===== src/rtl/neuron_act_unit.sv =====
// -----------------------------------------------------------------------------
// neuron_act_unit
//
// Activation stage placed after a neuron's multiply-accumulate. It takes the
// signed 2*DATA_WIDTH accumulator and returns a DATA_WIDTH activation exactly
// one clock later. The activation function is fixed at elaboration through
// ACT_TYPE:
//   "relu"            ReLU, saturating positive overflow to 2^(DATA_WIDTH-1)-1
//   "sigmoid_nor"     sigmoid from a 2^S entry ROM indexed by the signed slice x
//   "sigmoid_LU_half" sigmoid from a 2^(S-1) entry ROM, using
//                     sigmoid(-v) = 1 - sigmoid(v) for negative inputs
//   "dummy"           pass the activation slice straight through
// Sigmoid outputs are unsigned Q1.(DATA_WIDTH-1), so 1.0 = 2^(DATA_WIDTH-1).
// ROM contents come from a constant function evaluated at elaboration.
//
// Optional build macro ACT_SAT_EN: when defined, the sigmoid index x and the
// dummy pass-through value saturate whenever the accumulator does not fit the
// slice; when undefined those slices simply wrap. ReLU always saturates.
//
// Ports:
//   clk        in   clock
//   rst        in   asynchronous, active-high reset
//   in_valid   in   sum is valid this cycle
//   sum        in   [2*DATA_WIDTH-1:0] signed accumulator value
//   out        out  [DATA_WIDTH-1:0] activation result (registered)
//   out_valid  out  out is valid (in_valid delayed by one clock)
// -----------------------------------------------------------------------------
module neuron_act_unit #(
    parameter int    DATA_WIDTH       = 16,
    parameter int    WEIGHT_INT_WIDTH = 4,
    parameter int    SIGMOID_SIZE     = 5,
    parameter string ACT_TYPE         = "sigmoid_LU_half"
) (
    input  logic                    clk,
    input  logic                    rst,
    input  logic                    in_valid,
    input  logic [2*DATA_WIDTH-1:0] sum,
    output logic [DATA_WIDTH-1:0]   out,
    output logic                    out_valid
);

    localparam int SW        = 2 * DATA_WIDTH;
    localparam int S         = SIGMOID_SIZE;
    localparam int FULL_N    = 2 ** S;
    localparam int HALF_N    = 2 ** (S - 1);
    // MSB of both the activation slice P and the sigmoid index x
    localparam int X_MSB     = SW - 1 - WEIGHT_INT_WIDTH;
    // Table index x represents the real value x / 2^FRAC_BITS
    localparam int FRAC_BITS = S - WEIGHT_INT_WIDTH;

    localparam logic [DATA_WIDTH-1:0] ONE_Q   = {1'b1, {(DATA_WIDTH-1){1'b0}}};
    localparam logic [DATA_WIDTH-1:0] MAX_POS = {1'b0, {(DATA_WIDTH-1){1'b1}}};

    logic [DATA_WIDTH-1:0] out_d;
    logic [DATA_WIDTH-1:0] out_q;
    logic                  out_valid_q;

    // Not every accumulator bit feeds every activation mode.
    logic unused_sum_s;
    assign unused_sum_s = ^sum;

    // -------------------------------------------------------------------------
    // Sigmoid table entry for signed index xi:
    //   round(sigmoid(xi / 2^FRAC_BITS) * 2^(DATA_WIDTH-1))
    // exp() is a Taylor series on |v| (converges quickly for the table's range);
    // the sign is folded back in through the sigmoid symmetry.
    // -------------------------------------------------------------------------
    function automatic int sig_entry(input int xi);
        real v;
        real a;
        real term;
        real e;
        real y;
        real scale;
        real one_q;
        scale = 1.0;
        for (int k = 0; k < FRAC_BITS; k++) begin
            scale = scale * 2.0;
        end
        one_q = 1.0;
        for (int k = 0; k < DATA_WIDTH - 1; k++) begin
            one_q = one_q * 2.0;
        end
        v = real'(xi) / scale;
        a = (v < 0.0) ? -v : v;
        term = 1.0;
        e    = 1.0;
        for (int k = 1; k < 64; k++) begin
            term = term * a / real'(k);
            e    = e + term;
        end
        y = (v < 0.0) ? (1.0 / (1.0 + e)) : (e / (1.0 + e));
        // Entries are non-negative, so +0.5 then truncate rounds to nearest.
        return $rtoi(y * one_q + 0.5);
    endfunction

    // Signed sigmoid index x, optionally clamped when sum overflows the slice.
    // The guard bits sum[SW-2 : X_MSB] must all equal the sign for x to be exact.
    function automatic logic [S-1:0] slice_x(input logic [SW-1:0] v);
        logic [S-1:0] x;
        x = v[X_MSB -: S];
`ifdef ACT_SAT_EN
        if (!v[SW-1] && (|v[SW-2 -: WEIGHT_INT_WIDTH])) begin
            x = {1'b0, {(S-1){1'b1}}};
        end else if (v[SW-1] && !(&v[SW-2 -: WEIGHT_INT_WIDTH])) begin
            x = {1'b1, {(S-1){1'b0}}};
        end else begin
            x = v[X_MSB -: S];
        end
`endif
        return x;
    endfunction

    // Pass-through slice P, optionally clamped exactly like x.
    function automatic logic [DATA_WIDTH-1:0] slice_p(input logic [SW-1:0] v);
        logic [DATA_WIDTH-1:0] p;
        p = v[X_MSB -: DATA_WIDTH];
`ifdef ACT_SAT_EN
        if (!v[SW-1] && (|v[SW-2 -: WEIGHT_INT_WIDTH])) begin
            p = MAX_POS;
        end else if (v[SW-1] && !(&v[SW-2 -: WEIGHT_INT_WIDTH])) begin
            p = ONE_Q;
        end else begin
            p = v[X_MSB -: DATA_WIDTH];
        end
`endif
        return p;
    endfunction

    // ReLU: negatives clamp to zero, positives beyond the slice clamp to max.
    function automatic logic [DATA_WIDTH-1:0] relu_f(input logic [SW-1:0] v);
        logic [DATA_WIDTH-1:0] r;
        if (v[SW-1]) begin
            r = {DATA_WIDTH{1'b0}};
        end else if (|v[SW-2 -: WEIGHT_INT_WIDTH]) begin
            r = MAX_POS;
        end else begin
            r = v[X_MSB -: DATA_WIDTH];
        end
        return r;
    endfunction

    // -------------------------------------------------------------------------
    // Mode-specific next-state logic
    // -------------------------------------------------------------------------
    if (ACT_TYPE == "relu") begin : g_relu

        // ReLU with saturation.
        always_comb begin
            out_d = relu_f(sum);
        end

    end else if (ACT_TYPE == "sigmoid_nor") begin : g_sig_nor

        logic [DATA_WIDTH-1:0] rom_s [FULL_N];
        logic [S-1:0]          x_s;
        logic [S-1:0]          idx_s;

        for (genvar gi = 0; gi < FULL_N; gi++) begin : g_rom
            localparam int ENTRY = sig_entry(gi - HALF_N);
            assign rom_s[gi] = ENTRY[DATA_WIDTH-1:0];
        end

        // Full-table lookup; x + 2^(S-1) is x with its sign bit inverted.
        always_comb begin
            x_s   = slice_x(sum);
            idx_s = {~x_s[S-1], x_s[S-2:0]};
            out_d = rom_s[idx_s];
        end

    end else if (ACT_TYPE == "sigmoid_LU_half") begin : g_sig_half

        logic [DATA_WIDTH-1:0] rom_s [HALF_N];
        logic [S-1:0]          x_s;
        logic [S-1:0]          mag_s;
        logic [S-2:0]          idx_s;
        logic [DATA_WIDTH-1:0] h_s;

        for (genvar gi = 0; gi < HALF_N; gi++) begin : g_rom
            localparam int ENTRY = sig_entry(gi);
            assign rom_s[gi] = ENTRY[DATA_WIDTH-1:0];
        end

        // Half-table lookup on |x|; negative inputs return 1.0 - H[|x|].
        // |x| = 2^(S-1) (x most negative) has no entry and uses the last one.
        always_comb begin
            x_s   = slice_x(sum);
            mag_s = sum[SW-1] ? -x_s : x_s;
            if (mag_s[S-1]) begin
                idx_s = {(S-1){1'b1}};
            end else begin
                idx_s = mag_s[S-2:0];
            end
            h_s = rom_s[idx_s];
            if (sum[SW-1]) begin
                out_d = ONE_Q - h_s;
            end else begin
                out_d = h_s;
            end
        end

    end else if (ACT_TYPE == "dummy") begin : g_dummy

        // Plain pass-through of the activation slice.
        always_comb begin
            out_d = slice_p(sum);
        end

    end else begin : g_bad_type

        $error("neuron_act_unit: unsupported ACT_TYPE \"%s\"", ACT_TYPE);

        // Drive a defined value; elaboration stops on the error above.
        always_comb begin
            out_d = {DATA_WIDTH{1'b0}};
        end

    end

    // -------------------------------------------------------------------------
    // Output registers
    // -------------------------------------------------------------------------

    // Result and valid pipeline stage; out follows sum every cycle, valid qualifies it.
    always_ff @(posedge clk or posedge rst) begin
        if (rst) begin
            out_q       <= {DATA_WIDTH{1'b0}};
            out_valid_q <= 1'b0;
        end else begin
            out_q       <= out_d;
            out_valid_q <= in_valid;
        end
    end

    assign out       = out_q;
    assign out_valid = out_valid_q;

endmodule


===== config.mk =====
export PLATFORM = asap7
export DESIGN_NAME = neuron_act_unit
export DESIGN_NICKNAME = d
export VERILOG_FILES = /design/src/rtl/neuron_act_unit.sv
export SDC_FILE = /design/constraint.sdc
export NUM_CORES = 1
export LEC_CHECK = 0
export ABC_AREA = 1
export BUFFER_PORTS_ARGS = -buffer_cell BUFx4_ASAP7_75t_R
export CORE_MARGIN = 2
export CORE_UTILIZATION = 51
export CORNER = BC
export CTS_CLUSTER_DIAMETER = 15
export CTS_CLUSTER_SIZE = 40
export DETAILED_ROUTE_END_ITERATION = 8
export PLACE_DENSITY = 0.86
export SLEW_MARGIN = 10
export SYNTH_ARGS = -nofsm -noshare
export SYNTH_HDL_FRONTEND = slang
export SYNTH_SLANG_ARGS = --single-unit

===== constraint.sdc =====
# times in ps, capacitances in fF
create_clock -name clk -period 250 [get_ports clk]
set_input_delay 12.5 -clock clk [delete_from_list [all_inputs] [get_ports clk]]
set_output_delay 12.5 -clock clk [all_outputs]
set_load 1 [all_outputs]

===== asap7_excerpts/config.mk =====
# Excerpt of asap7/config.mk
# A value set with ?= is a default, which the design's own settings replace.
export DONT_USE_CELLS          = *x1p*_ASAP7* *xp*_ASAP7*
export DONT_USE_CELLS          += SDF* ICG*
export MIN_ROUTING_LAYER       ?= M2
export MIN_CLK_ROUTING_LAYER   ?= M4
export MAX_ROUTING_LAYER       ?= M7

===== asap7_excerpts/tech.lef =====
# Excerpt of asap7/lef/asap7_tech_1x_201209.lef
LAYER M2
  TYPE ROUTING ;
  DIRECTION HORIZONTAL ;
  WIDTH 0.018 ;
  PITCH 0.045 0.036 ;
END M2
LAYER M3
  TYPE ROUTING ;
  DIRECTION VERTICAL ;
  PITCH 0.036 ;
  WIDTH 0.018 ;
END M3
LAYER M4
  TYPE ROUTING ;
  DIRECTION HORIZONTAL ;
  PITCH 0.048 ;
  WIDTH 0.024 ;
END M4
LAYER M5
  TYPE ROUTING ;
  DIRECTION VERTICAL ;
  PITCH 0.048 ;
  WIDTH 0.024 ;
END M5
LAYER M6
  TYPE ROUTING ;
  DIRECTION HORIZONTAL ;
  PITCH 0.064 ;
  WIDTH 0.032 ;
END M6
LAYER M7
  TYPE ROUTING ;
  DIRECTION VERTICAL ;
  PITCH 0.064 ;
  WIDTH 0.032 ;
  TYPE ROUTING ;
  DIRECTION VERTICAL ;
END M7
# Excerpt of asap7/lef/asap7sc7p5t_28_R_1x_220121a.lef
SITE asap7sc7p5t
  CLASS CORE ;
  SIZE 0.054 BY 0.270 ;
END asap7sc7p5t

===== asap7_excerpts/setRC.tcl =====
# Excerpt of asap7/setRC.tcl
# kohm/um and fF/um, for estimates until the routed wires are extracted.
set_layer_rc -layer M2 -resistance 4.62311E-02 -capacitance 1.84542E-01
set_layer_rc -layer M3 -resistance 3.63251E-02 -capacitance 1.53955E-01
set_layer_rc -layer M4 -resistance 2.03083E-02 -capacitance 1.89434E-01
set_layer_rc -layer M5 -resistance 1.93005E-02 -capacitance 1.71593E-01
set_layer_rc -layer M6 -resistance 1.18619E-02 -capacitance 1.76146E-01
set_layer_rc -layer M7 -resistance 1.25311E-02 -capacitance 1.47030E-01
set_wire_rc -signal -resistance 3.23151E-02 -capacitance 1.73323E-01
set_wire_rc -clock -resistance 5.13971E-02 -capacitance 1.44549E-01

===== asap7_excerpts/cells.lib =====
/* Parts of the Liberty data used for synthesis and timing (excerpt, values as in the source).
   Cells: for some kinds of gate, the type with the most total area after synthesis of the first
   run. It also covers part of the worst setup path after synthesis of the first run. Some of that
   path's arcs have their delay table, in full. The other tables are samples, cut to their first
   index points. All files have the units and conditions of the first. Everything else is left out.
   */
/* asap7/lib/NLDM/asap7sc7p5t_INVBUF_RVT_FF_nldm_220122.lib.gz */
library (asap7sc7p5t_INVBUF_RVT_FF_nldm_211120) {
  delay_model : table_lookup;
  capacitive_load_unit (1,ff);
  leakage_power_unit : "1pW";
  time_unit : "1ps";
  voltage_unit : "1V";
  nom_temperature : 0;
  nom_voltage : 0.77;
  operating_conditions (PVT_0P77V_0C) {
    process : 1;
    temperature : 0;
    voltage : 0.77;
  }
  lu_table_template (delay_template_7x7_x1) {
    variable_1 : input_net_transition;
    variable_2 : total_output_net_capacitance;
  }
  cell (BUFx6f_ASAP7_75t_R) {
    area : 0.1458;
    pin (Y) {
      direction : output;
      function : "A";
      timing () {
        related_pin : "A";
        timing_sense : positive_unate;
        timing_type : combinational;
        cell_fall (delay_template_7x7_x1) {
          index_1 ("5, 10, 20, 40, 80, 160, 320");
          index_2 ("2.88, 5.76, 11.52, 23.04, 46.08, 92.16, 184.32");
          values ( \
            "11.6621, 13.293, 16.0337, 20.8956, 30.1405, 48.369, 84.7359", \
            "13.3651, 14.9841, 17.745, 22.5971, 31.841, 50.0699, 86.4332", \
            "16.4406, 18.0847, 20.795, 25.6444, 34.9128, 53.1437, 89.5148", \
            "20.8547, 22.59, 25.426, 30.38, 39.6808, 57.9089, 94.2168", \
            "27.0463, 28.9333, 31.9833, 37.1106, 46.4456, 64.7215, 101.006", \
            "35.7222, 37.8226, 41.1084, 46.4533, 55.8543, 74.0139, 110.301", \
            "48.2373, 50.5824, 54.2681, 60.1279, 69.7688, 87.9994, 124.265" \
          );
        }
      }
    }
    pin (A) {
      direction : input;
      capacitance : 1.33316;
      rise_capacitance : 1.33316;
      fall_capacitance : 1.32962;
    }
  }
  cell (INVx4_ASAP7_75t_R) {
    area : 0.08748;
    pin (Y) {
      direction : output;
      function : "!A";
      timing () {
        related_pin : "A";
        timing_sense : negative_unate;
        timing_type : combinational;
        cell_rise (delay_template_7x7_x1) {
          index_1 ("5, 10, 20, 40, 80, 160, 320");
          index_2 ("2.88, 5.76, 11.52, 23.04, 46.08, 92.16, 184.32");
          values ( \
            "4.96715, 6.92982, 10.8259, 18.5034, 33.8293, 64.4853, 125.813", \
            "6.37304, 8.66203, 12.5825, 20.2706, 35.6585, 66.3182, 127.541", \
            "8.36715, 11.3592, 15.9754, 23.7326, 39.1023, 69.7476, 131.038", \
            "11.0882, 15.041, 21.2557, 30.6438, 46.227, 76.6859, 138.175", \
            "14.8616, 20.26, 28.5078, 41.0482, 59.808, 90.3756, 151.454", \
            "20.4777, 27.5281, 38.6794, 55.2706, 80.6182, 118.057, 180.04", \
            "28.8855, 38.342, 52.9133, 75.3849, 109.397, 159.118, 234.231" \
          );
        }
      }
    }
    pin (A) {
      direction : input;
      capacitance : 2.5933;
      rise_capacitance : 2.5933;
      fall_capacitance : 2.58961;
    }
  }
}
/* asap7/lib/NLDM/asap7sc7p5t_OA_RVT_FF_nldm_211120.lib.gz */
library (asap7sc7p5t_OA_RVT_FF_nldm_211120) {
  lu_table_template (delay_template_7x7_x1) {
    variable_1 : input_net_transition;
    variable_2 : total_output_net_capacitance;
  }
  cell (OAI21x1_ASAP7_75t_R) {
    area : 0.11664;
    pin (Y) {
      direction : output;
      function : "(!A1 * !A2) + (!B)";
      timing () {
        related_pin : "A1";
        timing_sense : negative_unate;
        timing_type : combinational;
        cell_rise (delay_template_7x7_x1) {
          index_1 ("5, 10, 20, 40, 80, 160, 320");
          index_2 ("0.72, 1.44, 2.88, 5.76, 11.52, 23.04, 46.08");
          values ( \
            "7.6241, 9.54004, 13.247, 20.5936, 35.1885, 64.3767, 122.719", \
            "9.12952, 11.0154, 14.7337, 22.0504, 36.7651, 65.9289, 124.215", \
            "11.6419, 13.9745, 17.9575, 25.3339, 39.8842, 68.9281, 127.262", \
            "15.0582, 18.0923, 23.2044, 31.831, 46.4458, 75.3441, 133.735", \
            "19.9028, 23.8258, 30.5066, 41.588, 58.9753, 88.3953, 146.111", \
            "27.3357, 32.2726, 40.6349, 55.1452, 78.124, 113.971, 172.629", \
            "39.0794, 45.3435, 56.0742, 74.0835, 104.022, 150.002, 223.298" \
          );
        }
      }
    }
    pin (A1) {
      direction : input;
      capacitance : 1.23921;
      rise_capacitance : 1.23921;
      fall_capacitance : 1.22492;
    }
    pin (A2) {
      direction : input;
      capacitance : 1.07892;
      rise_capacitance : 1.07761;
      fall_capacitance : 1.07892;
    }
    pin (B) {
      direction : input;
      capacitance : 1.37889;
      rise_capacitance : 1.37827;
      fall_capacitance : 1.37889;
    }
  }
}
/* asap7/lib/NLDM/asap7sc7p5t_SIMPLE_RVT_FF_nldm_211120.lib.gz */
library (asap7sc7p5t_SIMPLE_RVT_FF_nldm_250407) {
  cell (NAND2x1_ASAP7_75t_R) {
    area : 0.08748;
    cell_leakage_power : 73.0228;
    leakage_power () {
      value : 73.0228;
    }
    pin (Y) {
      direction : output;
      function : "(!A) + (!B)";
    }
    pin (A) {
      direction : input;
      capacitance : 1.07898;
      rise_capacitance : 1.07898;
      fall_capacitance : 1.04531;
    }
    pin (B) {
      direction : input;
      capacitance : 1.08055;
      rise_capacitance : 1.07894;
      fall_capacitance : 1.08055;
    }
  }
  cell (NOR2x1_ASAP7_75t_R) {
    area : 0.08748;
    cell_leakage_power : 45.8729;
    leakage_power () {
      value : 45.8729;
    }
    pin (Y) {
      direction : output;
      function : "(!A * !B)";
    }
    pin (A) {
      direction : input;
      capacitance : 1.08944;
      rise_capacitance : 1.05275;
      fall_capacitance : 1.08944;
    }
    pin (B) {
      direction : input;
      capacitance : 1.10419;
      rise_capacitance : 1.10419;
      fall_capacitance : 1.10223;
    }
  }
}
/* asap7/lib/NLDM/asap7sc7p5t_SEQ_RVT_FF_nldm_220123.lib */
library (asap7sc7p5t_SEQ_RVT_FF_nldm_220123) {
  power_lut_template (passive_power_template_7x1) {
    variable_1 : input_transition_time;
  }
  cell (DFFASRHQNx1_ASAP7_75t_R) {
    area : 0.37908;
    leakage_power () {
      value : 190.671;
    }
    pin (QN) {
      direction : output;
      function : "IQN";
    }
    pin (CLK) {
      direction : input;
      capacitance : 0.503152;
      rise_capacitance : 0.503152;
      fall_capacitance : 0.502958;
      internal_power () {
        when : "(!D * !RESETN * !SETN * !QN)";
        rise_power (passive_power_template_7x1) {
          index_1 ("5, 10, 20");
          values ( \
            "0.3345, 0.32966, 0.324972" \
          );
        }
      }
    }
    pin (D) {
      direction : input;
      capacitance : 0.623429;
      rise_capacitance : 0.623429;
      fall_capacitance : 0.620511;
    }
    pin (RESETN) {
      direction : input;
      capacitance : 0.802909;
      rise_capacitance : 0.802909;
      fall_capacitance : 0.800303;
    }
    pin (SETN) {
      direction : input;
      capacitance : 1.16446;
      rise_capacitance : 1.16211;
      fall_capacitance : 1.16446;
    }
    ff (IQN,IQNN) {
      clear : "!SETN";
      clocked_on : "CLK";
      next_state : "!D";
      preset : "!RESETN";
    }
  }
}

# Use of the excerpt's cells after synthesis of the first run
# synth_cells_by_type
lib_cell,count,area_um2
DFFASRHQNx1,16,6.065
NOR2x1,17,1.487
NAND2x1,15,1.312
OAI21x1,8,0.933
BUFx6f,3,0.437
INVx4,2,0.175
other types (23),91,8.661
total,152,19.071

# Slew, load and delay along the worst setup path after synthesis of the first run
# OpenSTA, ideal clock, no wires.
# synth_path_start
path_type,input-to-reg
port_arrival_ps,12.5
# synth_arcs
lib_cell,pins,edges,input_slew_ps,load_cap_fF,arc_delay_ps
BUFx6f,A->Y,fall->fall,0.0,10.89,14.0
OAI21x1,A1->Y,fall->rise,12.6,4.49,19.7
NAND3x1,A->Y,rise->fall,31.9,3.37,17.0
NAND2x2,A->Y,fall->rise,24.8,9.47,25.4
NOR2x2,B->Y,rise->fall,35.9,7.78,22.1
INVx4,A->Y,fall->rise,27.3,8.50,15.2
OA21x2,B->Y,rise->rise,19.2,2.18,20.1
NOR2x1,B->Y,rise->fall,11.3,1.74,10.1
AND3x1,A->Y,fall->fall,14.1,2.22,16.7
NOR2x2,B->Y,fall->rise,13.2,0.62,6.7
# synth_capture
arrival_time_ps,179.5
required_time_ps,235.2
path_slack_ps,55.7

==> flow_summary.ini, run 1 <==
[clocking]
cts_resized = 0
cts_tree = built
cts.sinks = 16
cts_setup_buffers = 0
clockBufferDepth = 2
cts_inserted_buffers = 3
clockRootBuffer = BUFx2
cts_max_level = 1
clk_pin_slew_ps = 20

[synthesis]
synth_cell_type_count = 29
synth_common_cells = 27 x INVx1, 17 x NOR2x1, 16 x DFFASRHQNx1, 15 x NAND2x1, 9 x AOI21x1
ys.flop_type = DFFASRHQNx1
yosysSeqAreaShare_pct = 31.80
yosysMostFrequentCell = INVx1
synth_area_leaders = DFFASRHQNx1 32%, NOR2x1 7.8%, NAND2x1 6.9%
netlist_instances = 152
synthArstFlopShare_pct = 100.0
synth_top_area_share_pct = 31.80
synth_area_um2 = 19.07
synth_seq_cells = 16
yosys_warnings = 1
yosysTopAreaCell = DFFASRHQNx1
syn_area_per_cell_um2 = 0.1255

[route]
drc = 0
dr.pass1.iters = 2
postRouteAntennaNets = 0
routedWlPerCell_um = 1.318
vias = 1257
totalWireLength_um = 311
drt-initial-drc-count = 19
via_per_inst = 5.326

[timing]
rsz0062_at_grt = no
post-route-min-period_ps = 193.6
fin_crit_sh_pct = 77.44
maxSlewHeadroom_pct = 70.89
worst_pin_slew_ps = 93.14
final_hold_viol_count = 0
setup_viol = 0
fin_setup_tns_ps = 0
final.setup.worst_slack_ps = 56.39
max_freq_mhz = 5165
drv_slew = 0

[cells_and_area]
diodes = 0
area_growth_pct = 21.79
fin_cells = 236
drive_gt1_share_pct = 33.85
fin_nets = 228
fin_util_pct = 64.65

[place]
gp_congestion = 0.4873
place_inst = 230
post-place-ws_ps = 23.99
dp_hpwl_um = 283.3
portBuffers = 24

[outcome]
status = complete, no violations

[worst_setup_path]
crit_cells = 11
cp-endpoint = out[3]$_DFF_PP0_
endpoint_kind = flip-flop
critPathKind = in -> reg
worst_path_dominant_cell_family = compound AO/OA/AOI/OAI gates
crit_chain = BUFx4 -> INVx3 -> AOI21x1 -> OAI21x1 -> NAND2x2 -> NOR2x2 -> INVx4 -> NOR2x1 -> AOI21x1 -> OAI21x1 -> XOR2x1
crit_start = sum[31]
critPathMaxStageDelay_ps = 27
start_kind = primary input
required_ps = 268
critPathSlowestCell = BUFx4
critical_path_arrival_ps = 211
crit_buf_inv = 3
cp_max_fo = 14

[global_routing]
first_global_vias = 1235
grt_max_degree = 17
overflow = 0
grt_pass1_wl_um = 547
grt_usage_pct = 4.036

[die]
initial_utilization_pct = 53.09
core_um2 = 35.93
die_h_um = 10.12
pin_count = 52
die_area_um2 = 102.3
row_count = 22
chipWidth_um = 10.12

[power]
peakVddDrop_mv = 3.479
power.total_mw = 0.3261
leakagePower_nw = 12.00
pwr_density_cell_nw_per_um2 = 14040

[min_path]
hold_path_class = in -> reg

[flow_run]
maxCapViolations = 0
[cells by family after synthesis]
family          share of synthesized area [%]
buf+inv                                 12.77
xor+xnor                                5.199
compound gates                          22.02
flops                                   31.80
other cells                            0.4587
simple gates                            27.75
[registers in the layout, indices dropped and copies added, names as in the netlist]
name,cells
out,15
out_valid,1
[power breakdown]
part	internal [mW]	switching [mW]
clock	0.0341	0.0288
sequential	0.101	0.00428
combinational	0.0727	0.0853
[layout make-up]
cell class                 instances  area (µm²)
inverter                          33       1.662
fill                             201       12.70
timing repair buffer              26       2.595
tap                               44       1.283
multi-input combinational         96       10.48
sequential                        16       6.065
clock buffer                       4      0.3937
tie                               17      0.7436
[metal layers]
metal  part of all wire [%]  global-route usage (%)  vias up  routed length (µm)
M4                      9.3                   1.409       13                  29
M2                       31                   7.206      665                  95
M3                       56                   9.233       54                 174
M7                        0                       0        -                   0
M5                      3.9                   1.575        0                  12
M1                        -                       -      525                   -
M6                        0                       0        0                   0
[stage by stage]
| stage | hold slack (ps) | area, µm² |
|---|---|---|
| after floorplan | 2.528 | 19.73 |
| after global placement | 18.87 | 22.69 |
| after detailed placement | 18.87 | 22.69 |
| after CTS | 0.7973 | 23.23 |
| after global routing | 0.9257 | 23.23 |
| final | 1.725 | 23.23 |
[worst min path at each step]
| stage | depth (start not counted) | endpoint | start |
|---|---|---|---|
| 3_5_place_dp | 1 | out_valid$_DFF_PP0_ | in_valid |
| 3_3_place_gp | 1 | out_valid$_DFF_PP0_ | in_valid |
| 2_1_floorplan | 0 | out_valid$_DFF_PP0_ | in_valid |
| 6_report | 2 | out[8]$_DFF_PP0_ | sum[31] |
| 4_1_cts | 2 | out[8]$_DFF_PP0_ | sum[31] |
| 5_1_grt | 2 | out[8]$_DFF_PP0_ | sum[31] |
[timing repair]
action | CTS | global route
hold buffers | 2 | 0
endpoints found under the setup margin | 0 | 0
hold endpoints to repair | 1 | 0
[layout by cell type (no fill, tap or decap)]
master	instances
INVx1	27
BUFx4	24
NOR2x1	17
DFFASRHQNx1	16
TIEHIx1	16
NAND2x1	15
AOI21x1	9
OAI21x1	8
AO21x1	8
AO21x2	8
NAND2x2	5
BUFx2	5
XOR2x2	4
NAND3x1	4
NOR2x2	4
OA21x2	4
AND2x2	3
INVx3	2
INVx4	2
AND3x1	2
INVx5	1
INVx2	1
AOI211x1	1
OR4x1	1
OA211x2	1
XOR2x1	1
XNOR2x1	1
TIELOx1	1
BUFx8	1
No activity file was read; power rests on OpenSTA's default activity.
==> run 2: changes to the inputs <==
--- a/config.mk
+++ b/config.mk
@@ -5,15 +5,15 @@
 export SDC_FILE = /design/constraint.sdc
 export NUM_CORES = 1
 export LEC_CHECK = 0
-export ABC_AREA = 1
+export ABC_AREA = 0
 export BUFFER_PORTS_ARGS = -buffer_cell BUFx4_ASAP7_75t_R
 export CORE_MARGIN = 2
-export CORE_UTILIZATION = 51
+export CORE_UTILIZATION = 52
 export CORNER = BC
 export CTS_CLUSTER_DIAMETER = 15
 export CTS_CLUSTER_SIZE = 40
 export DETAILED_ROUTE_END_ITERATION = 8
-export PLACE_DENSITY = 0.86
+export PLACE_DENSITY = 0.87
 export SLEW_MARGIN = 10
 export SYNTH_ARGS = -nofsm -noshare
 export SYNTH_HDL_FRONTEND = slang
==> constraint.sdc (replaced) <==
# times in ps, capacitances in fF
create_clock -name clk -period 191 [get_ports clk]
set_input_delay 9.55 -clock clk [delete_from_list [all_inputs] [get_ports clk]]
set_output_delay 9.55 -clock clk [all_outputs]
set_load 1 [all_outputs]
==> run 2 against run 1 <==
Against the previous run:
- sequential power grew 13%
- critical path depth fell by 5
- sequential share of layout area is 0.56 points lower
- die area is 2.2% higher
- highest routed layer unchanged
- combinational power down 17%
- wire length up 20%
- first-iteration DRC count increased to 5.2 times the previous value
- largest cell class unchanged
==> flow_summary.ini, run 2 <==
[cells_and_area]
regArea_um2 = 6.065
fin_nets = 235
drive_gt1_share_pct = 34.17
diodes = 0
area_growth_pct = 17.80
largest_register_ffs = 15
mostFrequentLayoutCells = 24 x BUFx4, 23 x INVx1, 16 x DFFASRHQNx1, 16 x TIEHIx1, 15 x AO21x1
multi_input_area_um2 = 11.17
layout_commonest_cell = BUFx4
n_fill_cell = 199

[global_routing]
grt_usage_pct = 4.481
overflow = 0
first_global_vias = 1381
grt_pass1_wl_um = 620
grt_max_degree = 29

[die]
die_h_um = 10.22
die_area_um2 = 104.5
chipWidth_um = 10.22
initial_utilization_pct = 55.10
row_count = 22
pin_count = 52
core_um2 = 36.57

[place]
portBuffers = 24
post-place-ws_ps = 26.25
gp_congestion = 0.4740
dp_hpwl_um = 283

[outcome]
status = complete, no violations

[worst_setup_path]
critPathMaxStageDelay_ps = 29
crit_top_cell = INVx1
critical_path_arrival_ps = 150
cp_max_fo = 22
endpoint_kind = flip-flop
crit_chain = BUFx4 -> INVx1 -> OA211x2 -> OR4x1 -> INVx1 -> OA222x2
critPathKind = in -> reg
start_kind = primary input
required_ps = 209
critPathSlowestCell = OA211x2

[synthesis]
yosysMostFrequentCell = INVx1
synth_area_leaders = DFFASRHQNx1 30%, AO21x1 6.5%, OA21x2 6.1%
yosys_warnings = 1
synth_area_um2 = 20.15
synthArstFlopShare_pct = 100.0
netlist_instances = 169
yosysTopAreaCell = DFFASRHQNx1
synth_top_area_share_pct = 30.10
synth_cell_type_count = 31
synth_seq_cells = 16
ys.flop_type = DFFASRHQNx1
yosysSeqAreaShare_pct = 30.10
synth_common_cells = 23 x INVx1, 16 x DFFASRHQNx1, 15 x AO21x1, 12 x OA21x2, 11 x OR3x1
syn_area_per_cell_um2 = 0.1192

[power]
power_switching_mw = 0.1046
peakVddDrop_mv = 4.436
power.total_mw = 0.3330
power_frac_comb_pct = 39.5
leakagePower_nw = 12.08
pwr_density_cell_nw_per_um2 = 14030
p_int_mw = 0.2284
power_frac_clock_pct = 24.7
sw_frac_of_total_pct = 31.42
pwr-share-seq_pct = 35.9

[timing]
final.setup.worst_slack_ps = 58.56
setup_viol = 0
fin_setup_tns_ps = 0
fin_crit_sh_pct = 69.34
max_freq_mhz = 7551
drv_slew = 0
worst_pin_slew_ps = 90.08
post-route-min-period_ps = 132.4
maxSlewHeadroom_pct = 71.85
rsz0062_at_grt = no
final_hold_viol_count = 0

[route]
postRouteAntennaNets = 0
vias = 1542
drt-m2-wl_um = 133
wl_m4_um = 36
routedWlPerCell_um = 1.531
totalWireLength_um = 372
dr.pass1.iters = 4
wl_m3_um = 186
drc = 0
via_per_inst = 6.346
dr.max_layer_used = M5
drt-initial-drc-count = 98

[clocking]
holdBufCountCts = 2
cts_resized = 0
cts_max_level = 1
clockBufferDepth = 2
clk_pin_slew_ps = 20
cts_setup_buffers = 0
cts.sinks = 16
clockRootBuffer = BUFx2
cts_inserted_buffers = 3
cts_tree = built

[flow_run]
maxCapViolations = 0

[min_path]
hold_path_class = in -> async
-- run 2: final timing paths --
kind                       startpoint                  end  slack [ps]  cells past startpoint
max in group asynchronous         rst     out[4]$_DFF_PP0_         173                      2
min in group clk             in_valid  out_valid$_DFF_PP0_           4                      3
max                           sum[25]     out[4]$_DFF_PP0_          59                      6
min                               rst    out[11]$_DFF_PP0_         0.2                      2
-- run 2: cell families after synthesis --
| logic type | synth area share [%] |
|---|---|
| xor+xnor | 2.388 |
| other cells | 0.4342 |
| buf+inv | 14.04 |
| compound gates | 30.97 |
| simple gates | 22.07 |
| flops | 30.10 |
-- run 2: metrics by stage --
| step | hold WS (ps) | util, % | instances | area [µm²] |
|---|---|---|---|---|
| floorplan | -0.4218 | - | 184 | 20.81 |
| global route | 2.014 | 64.91 | 243 | 23.74 |
| CTS | 1.464 | 64.91 | 243 | 23.74 |
| global placement | 15.87 | 63.44 | 237 | 23.20 |
| finish | 0.1695 | 64.91 | 243 | 23.74 |
| detailed placement | 15.89 | 63.44 | 237 | 23.20 |
-- run 2: cell type report --
| class | count | area share, % |
|---|---|---|
| clock buffer | 4 | 1.658 |
| inverter | 25 | 4.791 |
| multi-input combinational | 107 | 47.05 |
| sequential | 16 | 25.55 |
| tap | 44 | 5.405 |
| tie | 17 | 3.133 |
| timing repair buffer | 30 | 12.41 |
-- run 2: worst max-delay path: cells and delay by family --
kind	cells	cell delay [ps]
AO/OA/AOI/OAI	2	53
AND/OR/NAND/NOR	1	26
buffers and inverters	3	60
-- run 2: layer usage --
metal,track usage (%),up-vias
M4,1.153,12
M5,1.882,0
M2,9.926,812
M7,0,-
M6,0,0
M1,-,622
M3,8.809,96
-- run 2: power by group through the flow --
| stage | combinational [mW] | sequential, mW | clock (mW) |
|---|---|---|---|
| after detailed placement | 0.131 | 0.123 | 0 |
| after global placement | 0.129 | 0.122 | 0 |
| after floorplan | 0.103 | 0.122 | 0 |
| final | 0.131 | 0.119 | 0.0822 |
| after global routing | 0.138 | 0.120 | 0.0882 |
| after CTS | 0.132 | 0.120 | 0.0835 |
==> run 3: changes to the inputs <==
--- a/config.mk
+++ b/config.mk
@@ -5,15 +5,15 @@
 export SDC_FILE = /design/constraint.sdc
 export NUM_CORES = 1
 export LEC_CHECK = 0
-export ABC_AREA = 0
+export ABC_AREA = 1
 export BUFFER_PORTS_ARGS = -buffer_cell BUFx4_ASAP7_75t_R
 export CORE_MARGIN = 2
-export CORE_UTILIZATION = 52
+export CORE_UTILIZATION = 51
 export CORNER = BC
 export CTS_CLUSTER_DIAMETER = 15
 export CTS_CLUSTER_SIZE = 40
 export DETAILED_ROUTE_END_ITERATION = 8
-export PLACE_DENSITY = 0.87
+export PLACE_DENSITY = 0.86
 export SLEW_MARGIN = 10
 export SYNTH_ARGS = -nofsm -noshare
 export SYNTH_HDL_FRONTEND = slang
==> constraint.sdc (replaced) <==
# times in ps, capacitances in fF
create_clock -name clk -period 130 [get_ports clk]
set_input_delay 6.5 -clock clk [delete_from_list [all_inputs] [get_ports clk]]
set_output_delay 6.5 -clock clk [all_outputs]
set_load 1 [all_outputs]
==> run 3 against run 2 <==
Against the previous run:
- the flow now finishes with violations (setup timing)
- die area decreased by 2.1%
- critical path depth increased by 5
- non-clock buffer count increased by 28
- clock power increased by 51%
- via count decreased by 9.8%
- hold slack improved by 0.25 ps
- first-iteration DRC count decreased by 88%
- combinational power increased to 2.9 times the previous value
- utilization increased by 11 points
- global-route usage increased by 0.41 points
- critical path type unchanged
- highest routed layer unchanged
==> flow_summary.ini, run 3 (same netlist as run 1, synthesis figures left out) <==
[outcome]
status = finished, violations left
violations = setup timing

[cells_and_area]
post-route-cell-area_um2 = 27.29
n_fill_cell = 189
multi_input_area_um2 = 10.98
fin_nets = 261
fin_util_pct = 75.97
diodes = 0
layout_commonest_cell = BUFx3
drive_gt1_share_pct = 47.11
area_growth_pct = 43.12
fin_cells = 269
mostFrequentLayoutCells = 25 x BUFx3, 24 x INVx1, 19 x BUFx4, 16 x DFFASRHQNx1, 16 x TIEHIx1
regArea_um2 = 6.065
largest_register_ffs = 15

[route]
dr.pass1.iters = 4
totalWireLength_um = 397
drt-m2-wl_um = 119
postRouteAntennaNets = 0
wl_m4_um = 18
wl_m3_um = 244
drc = 0
routedWlPerCell_um = 1.476
drt-initial-drc-count = 12
vias = 1391
via_per_inst = 5.171

[worst_setup_path]
critPathKind = in -> reg
endpoint_kind = flip-flop
critical_path_arrival_ps = 176
required_ps = 150
start_kind = primary input
cp_max_fo = 6

[die]
initial_utilization_pct = 53.09
die_area_um2 = 102.3
row_count = 22
chipWidth_um = 10.12
pin_count = 52
core_um2 = 35.93
die_h_um = 10.12

[power]
peakVddDrop_mv = 8.127
power.total_mw = 0.7036
pwr_density_cell_nw_per_um2 = 25780
leakagePower_nw = 15.68

[timing]
final.setup.worst_slack_ps = -26.62
rsz0062_at_grt = yes
post-route-min-period_ps = 156.6
worst_pin_slew_ps = 91.62
fin_crit_sh_pct = 120.5
setup_viol = 14
max_freq_mhz = 6385
fin_setup_tns_ps = -304.8
final_hold_viol_count = 0
timing.hold.ws_ps = 0.4182
drv_slew = 0
maxSlewHeadroom_pct = 71.37

[place]
dp_hpwl_um = 321.9
portBuffers = 24
gp_congestion = 0.5079
place_inst = 256
place_area_um2 = 25.02
post-place-ws_ps = -69.85

[clocking]
clockRootBuffer = BUFx2
cts_max_level = 1
clockBufferDepth = 2
cts.sinks = 16
cts_inserted_buffers = 3
clk_pin_slew_ps = 20
cts_tree = built

[global_routing]
grt_usage_pct = 4.890
grt_max_degree = 17
overflow = 0
grt_pass1_wl_um = 646
grt-busiest-layer = M3
m4_usage_pct = 0.8052
use_m3_pct = 12.42
first_global_vias = 1448
m2_usage_pct = 8.247

[min_path]
hold_path_class = in -> reg
hold_start = in_valid
hold_depth = 3
worstHoldEndpoint = out_valid$_DFF_PP0_

[flow_run]
maxCapViolations = 0
==> run 3: changes by cell type in the layout (fill, tap and decap cells not counted), sizes merged, moves of 4 or more <==
cell	change
BUF	+28
NOR2	+15
OR3	-11
NAND2	+10
INV	+9
OA21	-8
AO22	-6
AOI21	+6
AND3	-5
XOR2	+5
NAND3	+4
OA211	-4
OAI21	+4
==> run 3: repair_timing <==
| action | 4_1_cts | 5_1_grt |
|---|---|---|
| pin swaps | 15 | 11 |
| hold buffers | 4 | 0 |
| hold endpoints to repair | 18 | 0 |
| setup buffers | 3 | 1 |
| resized for setup | 18 | 5 |
| endpoints found under the setup margin | 15 | 14 |
| cloned | 1 | 0 |
==> run 3: area by class of cell <==
cell class,instances,share of cell area (%)
Clock buffer,4,1.442
Inverter,33,6.250
Multi-Input combinational cell,96,40.22
Sequential cell,16,22.22
Tap cell,44,4.701
Tie cell,17,2.724
Timing Repair Buffer,58,22.17
Timing Repair inverter,1,0.2671
==> run 3: metal layers <==
layer	vias to the layer above	part of all wire, %
M1	587	-
M3	51	61
M5	0	3.5
M7	-	0
M6	0	0
M2	739	30
M4	14	4.5
==> run 3: worst max-delay path by stage <==
stage	startpoint	to	slack, ps	depth (start not counted)
global route	sum[31]	out[6]$_DFF_PP0_	-30	11
floorplan	sum[23]	out[3]$_DFF_PP0_	-54	10
finish	sum[31]	out[6]$_DFF_PP0_	-27	11
detailed placement	sum[31]	out[3]$_DFF_PP0_	-70	10
CTS	sum[23]	out[4]$_DFF_PP0_	-25	9
global placement	sum[23]	out[3]$_DFF_PP0_	-65	12
==> run 3: power breakdown <==
group          internal, mW  switching, mW  leakage, nW
sequential            0.194        0.00804         1.90
combinational         0.190          0.187         13.5
clock                0.0657         0.0587        0.283
total                 0.449          0.254         15.7
==> run 3: worst max-delay path, stage by stage <==
cell	delay [ps]
BUFx12f	11
OAI21x1	14
INVx2	9
OAI21x1	12
NAND2x2	24
NOR2x2	25
NAND2x2	14
OAI21x1	17
BUFx6f	20
NOR2x1	9
AO21x2	13
